`config.mk`:
```
export PLATFORM = ihp-sg13g2
export DESIGN_NAME = uart_rx_oversampled
export DESIGN_NICKNAME = d
export VERILOG_FILES = /design/src/rtl/uart_pkg.sv /design/src/rtl/uart_rx_oversampled_sync_2ff.sv /design/src/rtl/uart_rx_oversampled.sv
export SDC_FILE = /design/constraint.sdc
export NUM_CORES = 1
export LEC_CHECK = 0
export ABC_AREA = 1
export BUFFER_PORTS_ARGS = -buffer_cell sg13g2_buf_2
export CAP_MARGIN = 20
export CORE_MARGIN = 25
export CORE_UTILIZATION = 54
export DETAILED_ROUTE_END_ITERATION = 6
export GPL_TIMING_DRIVEN = 1
export PLACE_DENSITY_LB_ADDON = 0.15
export SYNTH_ARGS = -nofsm -noshare
export SYNTH_HDL_FRONTEND = slang
export SYNTH_SLANG_ARGS = --single-unit
```
`constraint.sdc`:
```
create_clock -name clk -period 1.25 [get_ports clk]
set_input_delay 0.0625 -clock clk [delete_from_list [all_inputs] [get_ports clk]]
set_output_delay 0.0625 -clock clk [all_outputs]
set_load 0.01 [all_outputs]
```
`src/rtl/uart_pkg.sv`:
```
// uart_pkg
//   Shared constants and the state encoding for the oversampled UART receiver.
//   No ports. Imported by uart_rx_oversampled.
package uart_pkg;

  localparam int UART_DBIT    = 8;
  localparam int UART_OS_RATE = 16;
  localparam int UART_SB_TICK = 16;

  localparam logic [2:0] ST_IDLE   = 3'd0;
  localparam logic [2:0] ST_START  = 3'd1;
  localparam logic [2:0] ST_DATA   = 3'd2;
  localparam logic [2:0] ST_PARITY = 3'd3;
  localparam logic [2:0] ST_STOP   = 3'd4;

  typedef enum logic [2:0] {
    IDLE   = ST_IDLE,
    START  = ST_START,
    DATA   = ST_DATA,
    PARITY = ST_PARITY,
    STOP   = ST_STOP
  } state_t;

endpackage

```
`src/rtl/uart_rx_oversampled_sync_2ff.sv`:
```
// sync_2ff
//   Two-flop synchronizer for a single asynchronous input.
// Ports:
//   clk      in  system clock
//   reset_n  in  asynchronous active-low reset; both flops load RESET_VAL
//   d        in  asynchronous input
//   q        out synchronized output
module sync_2ff #(
  parameter logic RESET_VAL = 1'b0
) (
  input  logic clk,
  input  logic reset_n,
  input  logic d,
  output logic q
);

  logic meta;

  always_ff @(posedge clk or negedge reset_n) begin
    if (!reset_n) begin
      meta <= RESET_VAL;
      q    <= RESET_VAL;
    end else begin
      meta <= d;
      q    <= meta;
    end
  end

endmodule

```
`src/rtl/uart_rx_oversampled.sv`:
```
// uart_rx_oversampled
//   UART receiver driven by an OS_RATE-times oversampling tick. Recovers
//   start / DBIT data (LSB first) / [parity] / stop frames and presents each
//   byte with a one-cycle done strobe.
// Ports:
//   clk           in   system clock
//   reset_n       in   asynchronous active-low reset
//   s_tick        in   oversample tick, one-cycle pulse
//   rx            in   asynchronous serial line, idle high
//   dout          out  last received word, held until the next frame completes
//   rx_done_tick  out  one-cycle strobe, dout valid
//   frame_err     out  pulsed with rx_done_tick when the stop sample was 0
//   parity_err    out  (UART_RX_PARITY_EN only) pulsed with rx_done_tick on
//                      even-parity mismatch
//   busy          out  high whenever the FSM is not in IDLE
// Build option: define UART_RX_PARITY_EN to add the even-parity bit.
//
// state  | meaning
// IDLE   | line idle, waiting for a high-to-low edge on rx_s
// START  | counting to mid start bit, rejects glitches
// DATA   | sampling DBIT data bits at mid-bit, LSB first
// PARITY | sampling the even-parity bit (UART_RX_PARITY_EN only)
// STOP   | waiting out the stop period, then strobing the result
module uart_rx_oversampled
  import uart_pkg::*;
#(
  parameter int DBIT    = UART_DBIT,
  parameter int SB_TICK = UART_SB_TICK,
  parameter int OS_RATE = UART_OS_RATE
) (
  input  logic            clk,
  input  logic            reset_n,
  input  logic            s_tick,
  input  logic            rx,
  output logic [DBIT-1:0] dout,
  output logic            rx_done_tick,
  output logic            frame_err,
`ifdef UART_RX_PARITY_EN
  output logic            parity_err,
`endif
  output logic            busy
);

  localparam int S_W = $clog2((OS_RATE > SB_TICK) ? OS_RATE : SB_TICK);
  localparam int N_W = $clog2(DBIT);

  localparam logic [S_W-1:0] S_MID  = S_W'(OS_RATE / 2 - 1);
  localparam logic [S_W-1:0] S_BIT  = S_W'(OS_RATE - 1);
  localparam logic [S_W-1:0] S_STOP = S_W'(SB_TICK - 1);
  localparam logic [N_W-1:0] N_LAST = N_W'(DBIT - 1);
  localparam logic [S_W-1:0] S_ONE  = S_W'(1);
  localparam logic [N_W-1:0] N_ONE  = N_W'(1);

  state_t          state;
  logic [S_W-1:0]  s_cnt;
  logic [N_W-1:0]  n_cnt;
  logic [DBIT-1:0] b_reg;
  logic            rx_s;
  logic            rx_prev;
`ifdef UART_RX_PARITY_EN
  logic            p_err;
`endif

  sync_2ff #(.RESET_VAL(1'b1)) u_sync_rx (
    .clk     (clk),
    .reset_n (reset_n),
    .d       (rx),
    .q       (rx_s)
  );

  assign busy = (state != IDLE);

  always_ff @(posedge clk or negedge reset_n) begin
    if (!reset_n) begin
      state        <= IDLE;
      s_cnt        <= '0;
      n_cnt        <= '0;
      b_reg        <= '0;
      dout         <= '0;
      rx_done_tick <= 1'b0;
      frame_err    <= 1'b0;
      rx_prev      <= 1'b1;
`ifdef UART_RX_PARITY_EN
      p_err        <= 1'b0;
      parity_err   <= 1'b0;
`endif
    end else begin
      rx_done_tick <= 1'b0;
      frame_err    <= 1'b0;
`ifdef UART_RX_PARITY_EN
      parity_err   <= 1'b0;
`endif
      // Edge detect so that a line held low (break) cannot retrigger a frame.
      rx_prev <= rx_s;
      case (state)
        IDLE: begin
          if (rx_prev && !rx_s) begin
            s_cnt <= '0;
            state <= START;
          end
        end
        START: begin
          if (s_tick) begin
            if (s_cnt == S_MID) begin
              if (rx_s) begin
                state <= IDLE;
              end else begin
                s_cnt <= '0;
                n_cnt <= '0;
                state <= DATA;
              end
            end else begin
              s_cnt <= s_cnt + S_ONE;
            end
          end
        end
        DATA: begin
          if (s_tick) begin
            if (s_cnt == S_BIT) begin
              b_reg <= {rx_s, b_reg[DBIT-1:1]};
              s_cnt <= '0;
              if (n_cnt == N_LAST) begin
`ifdef UART_RX_PARITY_EN
                state <= PARITY;
`else
                state <= STOP;
`endif
              end else begin
                n_cnt <= n_cnt + N_ONE;
              end
            end else begin
              s_cnt <= s_cnt + S_ONE;
            end
          end
        end
`ifdef UART_RX_PARITY_EN
        PARITY: begin
          if (s_tick) begin
            if (s_cnt == S_BIT) begin
              p_err <= (rx_s != (^b_reg));
              s_cnt <= '0;
              state <= STOP;
            end else begin
              s_cnt <= s_cnt + S_ONE;
            end
          end
        end
`endif
        STOP: begin
          if (s_tick) begin
            if (s_cnt == S_STOP) begin
              dout         <= b_reg;
              rx_done_tick <= 1'b1;
              frame_err    <= ~rx_s;
`ifdef UART_RX_PARITY_EN
              parity_err   <= p_err;
`endif
              state        <= IDLE;
            end else begin
              s_cnt <= s_cnt + S_ONE;
            end
          end
        end
        default: state <= IDLE;
      endcase
    end
  end

endmodule

```
## Yosys cells after proc, flatten, opt, wreduce, memory -nomap -nowiden

Cells that the tools add are included.

| operators by class | value |
|---|---|
| add/subtract/negate cells | 2 |
| equality and inequality tests | 18 |
| multiplexer cells | 32 |
| bitwise operators | 1 |
| reductions and logical operators | 11 |

Operators with widths:

| cell | number |
|---|---|
| 3-bit 2-to-1 mux | 14 |
| 4-bit 2-to-1 mux | 8 |
| 2-bit inequality test, second input constant | 11 |
| 4-bit case mux with 4 select lines | 1 |
| 7-bit AND reduction | 2 |
| 3-bit case mux with 4 select lines | 1 |
| 8-bit AND reduction | 1 |
| 3-bit == test, second input constant | 2 |
| 1-bit 2-to-1 mux | 6 |
| 3-bit case mux with 2 select lines | 1 |
| 3-bit AND reduction | 2 |
| 4-bit by 1-bit adder with 4-bit output, second input constant | 1 |
| 4-bit by 3-bit == test with 1-bit output, second input constant | 1 |
| 4-bit == test, second input constant | 1 |
| 4-bit nonzero test | 1 |
| 3-bit by 1-bit adder with 3-bit output, second input constant | 1 |
| 3-bit by 1-bit == test with 1-bit output, second input constant | 1 |
| 3-bit by 2-bit == test with 1-bit output, second input constant | 1 |
| 3-bit zero test | 1 |
| 3-bit inequality test, second input constant | 1 |
| 3-bit nonzero test | 1 |
| 2-bit 2-to-1 mux | 1 |
| 2-bit nonzero test | 1 |
| 1-bit logical AND | 1 |
| other kinds (2) | 2 |

| storage, ports and cells | value |
|---|---|
| register bits after elaboration | 31 |
| input port bits | 4 |
| output and inout bits | 11 |
| logic and storage cells | 74 |

## Longest topological paths before layout

Gate-level depths: netlist (run 1).

| depth | value |
|---|---|
| depth in word-level cells | 5 |
| gate-level depth with buffers | 9 |
| depth with buffers taken out | 9 |

## Cells and area by module

Synthesis (run 1) repeated with hierarchy kept, for this count alone.

| second synthesis, totals | value |
|---|---|
| cells, all modules | 170 |
| area, all modules | 2,747.0 um^2 |

Modules (own cells, without submodules):

| module | times used | cells an instance | area each (um^2) | sequential area each (um^2) |
|---|---|---|---|---|
| uart_rx_oversampled | 1 | 166 | 2,634.5 | 1,420.7 |
| sync_2ff | 1 | 4 | 112.5 | 98.0 |

## Worst setup path after synthesis (run 1)

Ideal clock, no wire load.

| timing path | value |
|---|---|
| path type | register -> register |
| start point | reg state[2] |
| end point | reg dout[6] |
| setup time | 0.121 ns |
| arrival | 0.831 ns |
| data required time | 1.129 ns |
| path slack | 0.299 ns |
| cell stages (with the launch flop) | 8 |
| buffers on the path | 1 |
| period minus slack after synthesis | 0.951 ns |
| cell sequence | dfrbpq_1 inv_1 nor3_2 nand2_2 nor2_2 buf_8 nor2_1 a21oi_2 |

| on the way | value |
|---|---|
| longest elaborated chain between the ends | 2 |

Ends and longest elaborated chain:

| what | RTL line | text |
|---|---|---|
| start: declaration | uart_rx_oversampled.sv:54 | `state_t state;` |
| start signal: assignment | uart_rx_oversampled.sv:75 | `state <= IDLE;` |
| start signal: assignment | uart_rx_oversampled.sv:99 | `state <= START;` |
| start signal: assignment | uart_rx_oversampled.sv:106 | `state <= IDLE;` |
| 3-bit == test | uart_rx_oversampled.sv:95 | `case (state)` |
| 3-bit AND reduction (no line) | n/a |  |
| end signal: assignment | uart_rx_oversampled.sv:152 | `dout <= b_reg;` |
| end: declaration | uart_rx_oversampled.sv:35 | `output logic [DBIT-1:0] dout,` |

Every way passes these cells.
A chain may end at the register's enable or synchronous reset.

## Final worst setup path (run 1)

| timing path | value |
|---|---|
| start point | reg state[2] |
| end point | reg dout[0] |

Same word-level chain as after synthesis.

==> results of run 1 <==
-- cell families after synthesis --
kind of cell	share of synthesized area
XOR/XNOR	0.01606
AND/OR/NAND/NOR	0.2905
flip-flops	0.5602
multiplexers	0.006693
AO/OA/AOI/OAI	0.07095
buffers and inverters	0.05556
-- final cells by class --
type	instances	area share
clock buffer	9	0.04248
clock inverter	1	0.001770
inverter	19	0.03363
multi-input combinational	116	0.3386
sequential	31	0.4938
timing repair buffer	33	0.08968
-- power groups by stage --
| stage | combinational, mW | sequential (mW) | clock (mW) |
|---|---|---|---|
| after CTS | 0.727 | 1.57 | 0.487 |
| after floorplan | 0.545 | 1.57 | 0 |
| final | 0.779 | 1.57 | 0.471 |
| after detailed placement | 0.720 | 1.59 | 0 |
| after global placement | 0.704 | 1.58 | 0 |
| after global routing | 0.892 | 1.59 | 0.529 |
-- repair_timing --
item                                   in CTS  in global routing
setup buffers                               0                  4
endpoints found under the hold margin       1                  0
setup endpoints to repair                   0                  1
hold buffers                                1                  0
-- worst paths after layout --
path	end	start	slack (ns)	cells after the start
min reg2reg	u_sync_rx.q	u_sync_rx.meta	0.19	0
max	dout[0]	state[2]	0.13	6
max reg2reg	dout[0]	state[2]	0.13	6
min	dout[1]	reset_n	0.08	1
min in group clk	frame_err	s_tick	0.10	3
max in group asynchronous	s_cnt[1]	reset_n	0.89	2
-- per-layer routing --
layer   up-vias  part of all wire  wire [um]  track usage
Metal1      639                 -          -            -
Metal2      498              0.56       2252       0.1114
Metal3       12              0.42       1691      0.06511
Metal4        0             0.017         70            0
Metal5        -                 0          0            0
-- worst reg2reg max path, delay by kind of cell (launching register included) --
kind / cells / stage delay, ns
buffers and inverters: 2 / 0.20
DFF: 1 / 0.24
muxes: 1 / 0.18
and+or+nand+nor: 3 / 0.38
-- through the flow --
step | cell area, sq um | total power, mW
after floorplan | 2711 | 2.117
after global placement | 2894 | 2.282
after detailed placement | 2894 | 2.307
after CTS | 3046 | 2.788
final | 3075 | 2.825
after global routing | 3075 | 3.009
-- cell usage after synthesis --
cell,n
buf_4,1
a21oi_1,8
o21ai_1,10
xnor2_1,3
nor2b_2,2
nor2_2,6
a21oi_2,2
nand2_1,41
mux2_1,1
dfrbpq_1,31
buf_2,1
nand3_1,11
nor3_2,4
nand2_2,7
inv_1,19
buf_8,1
nor2_1,18
nor3_1,3
==> summary.md, run 1 <==
| Metric | Value |
|---|---|
| Antenna viol nets, final | `0` |
| CP Launch Type | `register` |
| Slowest-stage cell, CP | `dfrbpq_1` |
| Longest Clk Path Bufs | `2` |
| Final core utilization | `0.6450` |
| I/O pin count | `15` |
| Delay-heaviest family, CP | `simple AND/OR/NAND/NOR gates` |
| Max-Cap Viols | `0` |
| Clock share of power | `0.167` |
| Synthesized flop and latch total | `31` |
| Area of the multi-input gates | `1041 sq um` |
| Synth warn | `1` |
| Root buf cell | `buf_4` |
| Port Buffers | `14` |
| Minimum period implied by the final worst setup slack | `~1.1 ns` |
| Buffers & Inverters on Critical Path | `2` |
| Register area | `1519 sq um` |
| DP Cell Count | `194` |
| WP data required | `1.34 ns` |
| DP Worst Slack | `0.1272 ns` |
| PD cells | `918.6 nW/um^2` |
| Cell Chain, Critical Path | `inv_1, nor3_2, nand2_2, nor2_2, buf_1, mux2_1` |
| Crit end category | `register` |
| DRC | `0` |
| Final setup vio count | `0` |
| Worst vdd ir | `0.01173 V` |
| Arrival time worst endpoint | `1.22 ns` |
| Vias | `1149` |
| Status | `finished clean` |
| # Taps | `0` |
| Final Wtd Congestion | `0.4804` |
| Resized cells post-CTS | `0` |
| Avg Inst Size Synth | `roughly 16 sq um` |
| Synth area leader | `dfrbpq_1` |
| Sequential area share after synthesis | `0.5602` |
| Synth top area share | `0.5602` |
| Detailed Place HPWL | `just over 3000 um` |
| Final worst-path cycle share | `0.8994` |
| Mapped Area | `around 2700 sq um` |
| Min-delay worst type | `input port to async pin` |
| Gate power share | `0.276` |
| Most frequent cells in the layout | `41 x nand2_1, 31 x dfrbpq_1, 20 x inv_1` |
| Non-Filler Instances | `about 210` |
| Vias/cell | `5.498` |
| Final TNS setup | `0 ns` |
| CTS tree | `done` |
| Core outline area | `around 4800 sq um` |
| Worst Slack Setup Final | `between 0.1 and 0.15 ns` |
| Clock Sinks | `31` |
| Final slew viol count | `0` |
| Final Hold Fails | `0` |
| Initial core utilization | `0.5685` |
| Std cell rows | `18` |
| Distinct cells, synth | `18` |
| GRT Total Usage | `0.04274` |
| Routed wire length | `4014 um` |
| Worst-path clk slew | `0.03 ns` |
| Crit Path Category | `register to register` |
| Number of global-route vias before repair | `1224` |
| Remaining Overflow, GRT | `0` |
| Max Clock Skew | `approximately 0.0017 ns` |
| Layout cell share with drive strength beyond 1 | `0.2153` |
| NetSw | `0.7816 mW` |
| Syn Inst Count | `about 170` |
| CTS buffer count | `9` |
| H-Tree Depth | `3` |
| Syn-to-layout area delta | `13.45%` |
| Max-fanout violation count | `0` |
| Worst-skew pair later-pin latency | `about 0.21 ns` |
| Worst Tran Pin Value | `0.2155 ns` |
| Final Hold Slack | `0.07826 ns` |
| Initial antenna violation count | `0` |
| Synthesized net count | `173` |
| Max Fclk | `889.5 MHz` |
| Commonest non-fill, non-tap cell in the layout | `nand2_1` |
| Leak Pwr | `between 100 and 150 nW` |
| Main area contributors after synthesis | `dfrbpq_1 56%, nand2_1 11%, nor2_1 4.8%` |
| Die Y-Extent | `120.9 um` |
| Die Area | `between 10000 and 15000 sq um` |
| Switching share of total power | `0.2767` |
| Sequential share of power | `0.557` |
| RSZ-0062 raised after global routing | `no` |
| Antenna cells | `0` |
| Internal power | `about 2.0 mW` |
| Filler instances | `245` |
| Final net count | `214` |
| Largest net degree at the start of global routing | `9` |
| CP max FO | `6` |
| Drt pass-1 iters | `4` |
| Die width | `~120 um` |
| WL/cell | `19.21 um` |
| Initial drt markers | `82` |
| Crit-path max cell delay | `0.24 ns` |
| Relative slew slack | `0.9141` |
| First-pass GRT wire length | `6832 um` |
Note: power is estimated with default switching activity, not from simulation.
==> inputs of run 2 (changes only) <==
==> constraint.sdc (replaced) <==
create_clock -name clk -period 1.25 [get_ports clk]
set_input_delay 0.125 -clock clk [delete_from_list [all_inputs] [get_ports clk]]
set_output_delay 0.125 -clock clk [all_outputs]
set_load 0.01 [all_outputs]
==> summary.md, run 2 (synthesis results as in run 1) <==
| Metric | Value |
|---|---|
| Root buf cell | `buf_4` |
| Die width | `120.9 um (unchanged)` |
| Worst Hold Endpoint | `u_sync_rx.meta` |
| Max-Cap Viols | `0 (unchanged)` |
| Final core utilization | `0.6416 (-0.003424)` |
| Worst vdd ir | `0.01173 V (about the same)` |
| Detailed Place HPWL | `3067 um (unchanged)` |
| Flop-to-flop setup slack | `0.13 ns (about the same)` |
| Initial antenna violation count | `0 (unchanged)` |
| GRT Total Usage | `0.04253 (-0.0002141)` |
| Vias | `1154 (+0.44%)` |
| Antenna cells | `0 (unchanged)` |
| Drt pass-1 iters | `4 (unchanged)` |
| DP Cell Count | `194 (unchanged)` |
| DRC | `0 (unchanged)` |
| Non-Filler Instances | `208 (-0.48%)` |
| Syn-to-layout area delta | `12.85%` |
| Vias/cell | `5.548 (+0.92%)` |
| CP Launch Type | `register` |
| WL/cell | `19.19 um (about the same)` |
| Final TNS setup | `0 ns (unchanged)` |
| Die Y-Extent | `120.9 um (unchanged)` |
| # Taps | `0 (unchanged)` |
| Relative slew slack | `0.9160 (+0.001940)` |
| Std cell rows | `18 (unchanged)` |
| Resized cells post-CTS | `0 (unchanged)` |
| PD cells | `922.6 nW/um^2 (+0.44%)` |
| Final net count | `213 (-0.47%)` |
| Clock Sinks | `31 (unchanged)` |
| Commonest non-fill, non-tap cell in the layout | `nand2_1` |
| WP data required | `1.34 ns (about the same)` |
| RSZ-0062 raised after global routing | `no` |
| Crit Path Category | `register to register` |
| Max Fclk | `889.8 MHz (about the same)` |
| CP max FO | `6 (unchanged)` |
| Core outline area | `4768 sq um (unchanged)` |
| Longest Clk Path Bufs | `2 (unchanged)` |
| Antenna viol nets, final | `0 (unchanged)` |
| Min-delay worst type | `input port to register` |
| Max-fanout violation count | `0 (unchanged)` |
| Final slew viol count | `0 (unchanged)` |
| Remaining Overflow, GRT | `0 (unchanged)` |
| Worst-path clk slew | `0.03 ns (about the same)` |
| Crit end category | `register` |
| Layout cell share with drive strength beyond 1 | `0.2163 (+0.001035)` |
| Worst-skew pair later-pin latency | `0.21 ns (about the same)` |
| Worst Tran Pin Value | `0.2106 ns (-0.004864 ns)` |
| Final Hold Fails | `0 (unchanged)` |
| Cts hold-fix bufs | `0 (-1)` |
| Die Area | `14600 sq um (unchanged)` |
| Filler instances | `247 (+0.82%)` |
| Leak Pwr | `120.4 nW (+0.33%)` |
| Routed wire length | `3992 um (-0.55%)` |
| Final Wtd Congestion | `0.4804 (unchanged)` |
| R2R cell count | `6 (unchanged)` |
| CTS buffer count | `9 (unchanged)` |
| Final setup vio count | `0 (unchanged)` |
| Status | `finished clean` |
| Worst Hold Launch | `rx` |
| First-pass GRT wire length | `6789 um (-0.63%)` |
| WHS Path Cells | `2` |
| FF-to-FF End | `dout[0]` |
| Most frequent cells in the layout | `41 x nand2_1, 31 x dfrbpq_1, 20 x inv_1` |
| Initial core utilization | `0.5685 (unchanged)` |
| Max Clock Skew | `0.002013 ns (+0.0003093 ns)` |
| CTS tree | `done` |
| Setup Buffers After CTS | `0 (unchanged)` |
| H-Tree Depth | `3 (unchanged)` |
| Port Buffers | `14 (unchanged)` |
| Final worst-path cycle share | `0.8991 (about the same)` |
| Largest net degree at the start of global routing | `9 (unchanged)` |
| I/O pin count | `15 (unchanged)` |
| Initial drt markers | `85 (+3.7%)` |
| R2R Path Start | `state[2]` |
| Arrival time worst endpoint | `1.22 ns (about the same)` |
| Number of global-route vias before repair | `1220 (-0.33%)` |
| Minimum period implied by the final worst setup slack | `1.124 ns (-0.0003750 ns)` |
[run 2: cell types whose count changed in the layout (fill, tap and decap cells not counted)]
cell,before,now
dlygate4sd3_1,1,0
[run 2: final cells by class]
cell class / count / area [sq um] / share of cell area
inverter: 19 / 103.4 / 0.03381
multi-input combinational: 116 / 1041 / 0.3405
timing repair buffer: 32 / 259.5 / 0.08482
sequential: 31 / 1519 / 0.4964
clock inverter: 1 / 5.443 / 0.001779
clock buffer: 9 / 130.6 / 0.04270
[run 2: routing by layer]
layer / GRT usage / part of all wire / up-vias / routed length, um
Metal3: 0.06486 / 0.43 / 16 / 1700
Metal4: 0 / 0.019 / 0 / 77
Metal1: - / - / 637 / -
Metal2: 0.1107 / 0.55 / 501 / 2214
Metal5: 0 / 0 / - / 0
[run 2: through the flow]
step / hold slack [ns] / power, mW / instance area [sq um] / setup slack [ns]
finish: 0.01878 / 2.822 / 3059 / 0.1262
global route: 0.006353 / 3.007 / 3059 / 0.009453
CTS: 0.01082 / 2.786 / 3030 / 0.1189
detailed placement: 0.1842 / 2.307 / 2894 / 0.1272
global placement: 0.1850 / 2.282 / 2894 / 0.1482
floorplan: 0.1758 / 2.117 / 2711 / 0.2988
[run 2: worst max-delay path: stages (launching register included)]
cell and delay [ns]:
dfrbpq_1 0.24, inv_1 0.06, nor3_2 0.15, nand2_2 0.11, nor2_2 0.12, buf_1 0.14
mux2_1 0.18
[run 2: how the worst max path moves through the flow]
stage | depth (start not counted) | end | start | slack, ns
2_1_floorplan | 7 | dout[6] | state[2] | 0.30
3_3_place_gp | 6 | dout[0] | state[2] | 0.15
3_5_place_dp | 6 | dout[0] | state[2] | 0.13
4_1_cts | 6 | dout[0] | state[2] | 0.12
5_1_grt | 6 | dout[0] | state[2] | 0.009
6_report | 6 | dout[0] | state[2] | 0.13
[run 2: power breakdown]
| part | internal (mW) | switching [mW] |
|---|---|---|
| clock | 0.265 | 0.208 |
| sequential | 1.49 | 0.0855 |
| combinational | 0.289 | 0.487 |
==> inputs of run 3 (changes only) <==
--- a/config.mk
+++ b/config.mk
@@ -9,7 +9,7 @@
 export BUFFER_PORTS_ARGS = -buffer_cell sg13g2_buf_2
 export CAP_MARGIN = 20
 export CORE_MARGIN = 25
-export CORE_UTILIZATION = 54
+export CORE_UTILIZATION = 52
 export DETAILED_ROUTE_END_ITERATION = 6
 export GPL_TIMING_DRIVEN = 1
 export PLACE_DENSITY_LB_ADDON = 0.15
==> constraint.sdc (replaced) <==
create_clock -name clk -period 1 [get_ports clk]
set_input_delay 0.1 -clock clk [delete_from_list [all_inputs] [get_ports clk]]
set_output_delay 0.1 -clock clk [all_outputs]
set_load 0.01 [all_outputs]
==> summary.md, run 3 (synthesis results as in run 1) <==
| Metric | Value |
|---|---|
| Arrival time worst endpoint | `1.11 ns (-0.11 ns)` |
| Worst-skew pair later-pin latency | `0.22 ns (about the same)` |
| Total design power | `3.959 mW (+40%)` |
| WL Metal3 | `1962 um (+15%)` |
| Metal4 wire len | `141 um (+83%)` |
| Gate power share | `0.348 (+0.073)` |
| Final Hold Fails | `0 (unchanged)` |
| Worst Slack Setup Final | `-0.009275 ns (-0.1354 ns)` |
| Longest Clk Path Bufs | `2 (unchanged)` |
| Worst-path clk slew | `0.04 ns (about the same)` |
| Root buf cell | `buf_4` |
| Die width | `122.2 um (+1.1%)` |
| Final net count | `234 (+9.9%)` |
| Crit Path Category | `register to register` |
| Die Area | `14930 sq um (+2.2%)` |
| Antenna viol nets, final | `0 (unchanged)` |
| Vias | `1304 (+13%)` |
| DP Cell Count | `206 (+6.2%)` |
| Layout cell share with drive strength beyond 1 | `0.3886 (+0.1723)` |
| Metal2 WL | `2508 um (+13%)` |
| Vias/cell | `5.694 (+2.6%)` |
| Flop-to-flop setup slack | `-0.009 ns (-0.14 ns)` |
| CTS buffer count | `9 (unchanged)` |
| RSZ-0062 raised after global routing | `yes` |
| DP Worst Slack | `-0.05116 ns (-0.1783 ns)` |
| Initial drt markers | `88 (+3.5%)` |
| Drt pass-1 iters | `4 (unchanged)` |
| Detailed Place HPWL | `3441 um (+12%)` |
| Final instance area | `3407 sq um (+11%)` |
| Core outline area | `4866 sq um (+2.1%)` |
| CP max FO | `5 (-1)` |
| Number of global-route vias before repair | `1307 (+7.1%)` |
| Most frequent cells in the layout | `29 x nand2_1, 28 x buf_1, 25 x dfrbpq_1` |
| Initial core utilization | `0.5570 (-0.01145)` |
| Status | `finished with violations` |
| Antenna cells | `0 (unchanged)` |
| Initial antenna violation count | `0 (unchanged)` |
| Crit end category | `register` |
| H-Tree Depth | `3 (unchanged)` |
| GRT Total Usage | `0.04685 (+0.004319)` |
| Final setup vio count | `5 (+5)` |
| Final slew viol count | `0 (unchanged)` |
| Min-delay worst type | `input port to register` |
| CTS tree | `done` |
| # Taps | `0 (unchanged)` |
| PD cells | `1162 nW/um^2 (+26%)` |
| Remaining Overflow, GRT | `0 (unchanged)` |
| Max-Cap Viols | `0 (unchanged)` |
| NetSw | `1.141 mW (+46%)` |
| First-pass GRT wire length | `7524 um (+11%)` |
| WL/cell | `20.23 um (+5.4%)` |
| Leak Pwr | `112.3 nW (-6.7%)` |
| Largest net degree at the start of global routing | `9 (unchanged)` |
| Internal power | `2.818 mW (+38%)` |
| Die Y-Extent | `122.2 um (+1.1%)` |
| CP Launch Type | `register` |
| Worst vdd ir | `0.01723 V (+47%)` |
| Minimum period implied by the final worst setup slack | `1.009 ns (-0.1146 ns)` |
| Worst Tran Pin Value | `0.2203 ns (+0.009708 ns)` |
| Switching share of total power | `0.2882 (+0.01161)` |
| Non-Filler Instances | `229 (+10%)` |
| Routed wire length | `4633 um (+16%)` |
| Clock Sinks | `31 (unchanged)` |
| Dpl cell area | `3001 sq um (+3.7%)` |
| I/O pin count | `15 (unchanged)` |
| Syn-to-layout area delta | `25.70%` |
| Max Clock Skew | `0.006508 ns (+0.004495 ns)` |
| Max-fanout violation count | `0 (unchanged)` |
| Final Wtd Congestion | `0.4750 (-1.1%)` |
| Max Fclk | `990.8 MHz (+11%)` |
| Final TNS setup | `-0.02450 ns (-0.02450 ns)` |
| Clock share of power | `0.154 (-0.013)` |
| DRC | `0 (unchanged)` |
| Std cell rows | `18 (unchanged)` |
| Port Buffers | `14 (unchanged)` |
| Final core utilization | `0.7002 (+0.05867)` |
| Final worst-path cycle share | `1.009 (+0.1102)` |
| Relative slew slack | `0.9121 (-0.003872)` |
| Final Hold Slack | `0.09272 ns (+0.07394 ns)` |
| Sequential share of power | `0.498 (-0.060)` |
| Failing checks | `negative setup slack` |
| Uppermost layer routed | `Metal5` |
| WP data required | `1.10 ns (-0.24 ns)` |
| Commonest non-fill, non-tap cell in the layout | `nand2_1` |
run 3: cell types whose count changed in the layout (fill, tap and decap cells not counted), sizes merged:
cell	change
dlygate4sd3	+1
buf	+20
run 3: metal layers:
layer | up-vias | global-route usage
Metal5 | - | 0
Metal4 | 2 | 0
Metal3 | 26 | 0.06943
Metal2 | 589 | 0.1245
Metal1 | 687 | -
run 3: path summary, 6_finish.rpt:
| check | from | end | cells after the start |
|---|---|---|---|
| max in group asynchronous | reset_n | b_reg[0] | 2 |
| hold / removal | s_tick | frame_err | 3 |
| setup / recovery | state[2] | s_cnt[1] | 10 |
| hold reg to reg | u_sync_rx.meta | u_sync_rx.q | 0 |
| setup reg to reg | state[2] | s_cnt[1] | 10 |
| min in group asynchronous | reset_n | b_reg[1] | 1 |
run 3: final cells by class:
cell class | instances | area [sq um]
inverter | 19 | 110.7
sequential | 31 | 1530
fill | 230 | 1459
multi-input combinational | 116 | 1145
clock buffer | 9 | 130.6
timing repair buffer | 53 | 486.3
clock inverter | 1 | 5.443
run 3: critical path: stages, from the launching register on:
cell and delay, ns:
dfrbpq_2 0.22, nor2_2 0.05, nand2_2 0.05, nand2_2 0.08
nor2_2 0.08, nor2_2 0.04, nor2b_2 0.09, buf_8 0.10
nand2_2 0.09, nand2_2 0.06, nand2_2 0.04
run 3: power groups by stage:
| stage | Sequential [mW] | Combinational [mW] | Clock, mW |
|---|---|---|---|
| 2_1_floorplan | 1.96 | 0.682 | 0 |
| 3_3_place_gp | 1.96 | 0.983 | 0 |
| 3_5_place_dp | 1.96 | 1.04 | 0 |
| 4_1_cts | 1.96 | 1.08 | 0.627 |
| 5_1_grt | 1.98 | 1.54 | 0.678 |
| 6_report | 1.97 | 1.38 | 0.610 |
run 3: repair_timing:
item                                    in CTS  in global routing
gates resized for setup                      6                 38
hold buffers                                 1                  0
pin swaps                                    4                 16
setup buffers                                3                  9
endpoints found under the setup margin      19                 26
hold endpoints to repair                     1                  0
gates cloned                                 0                  0
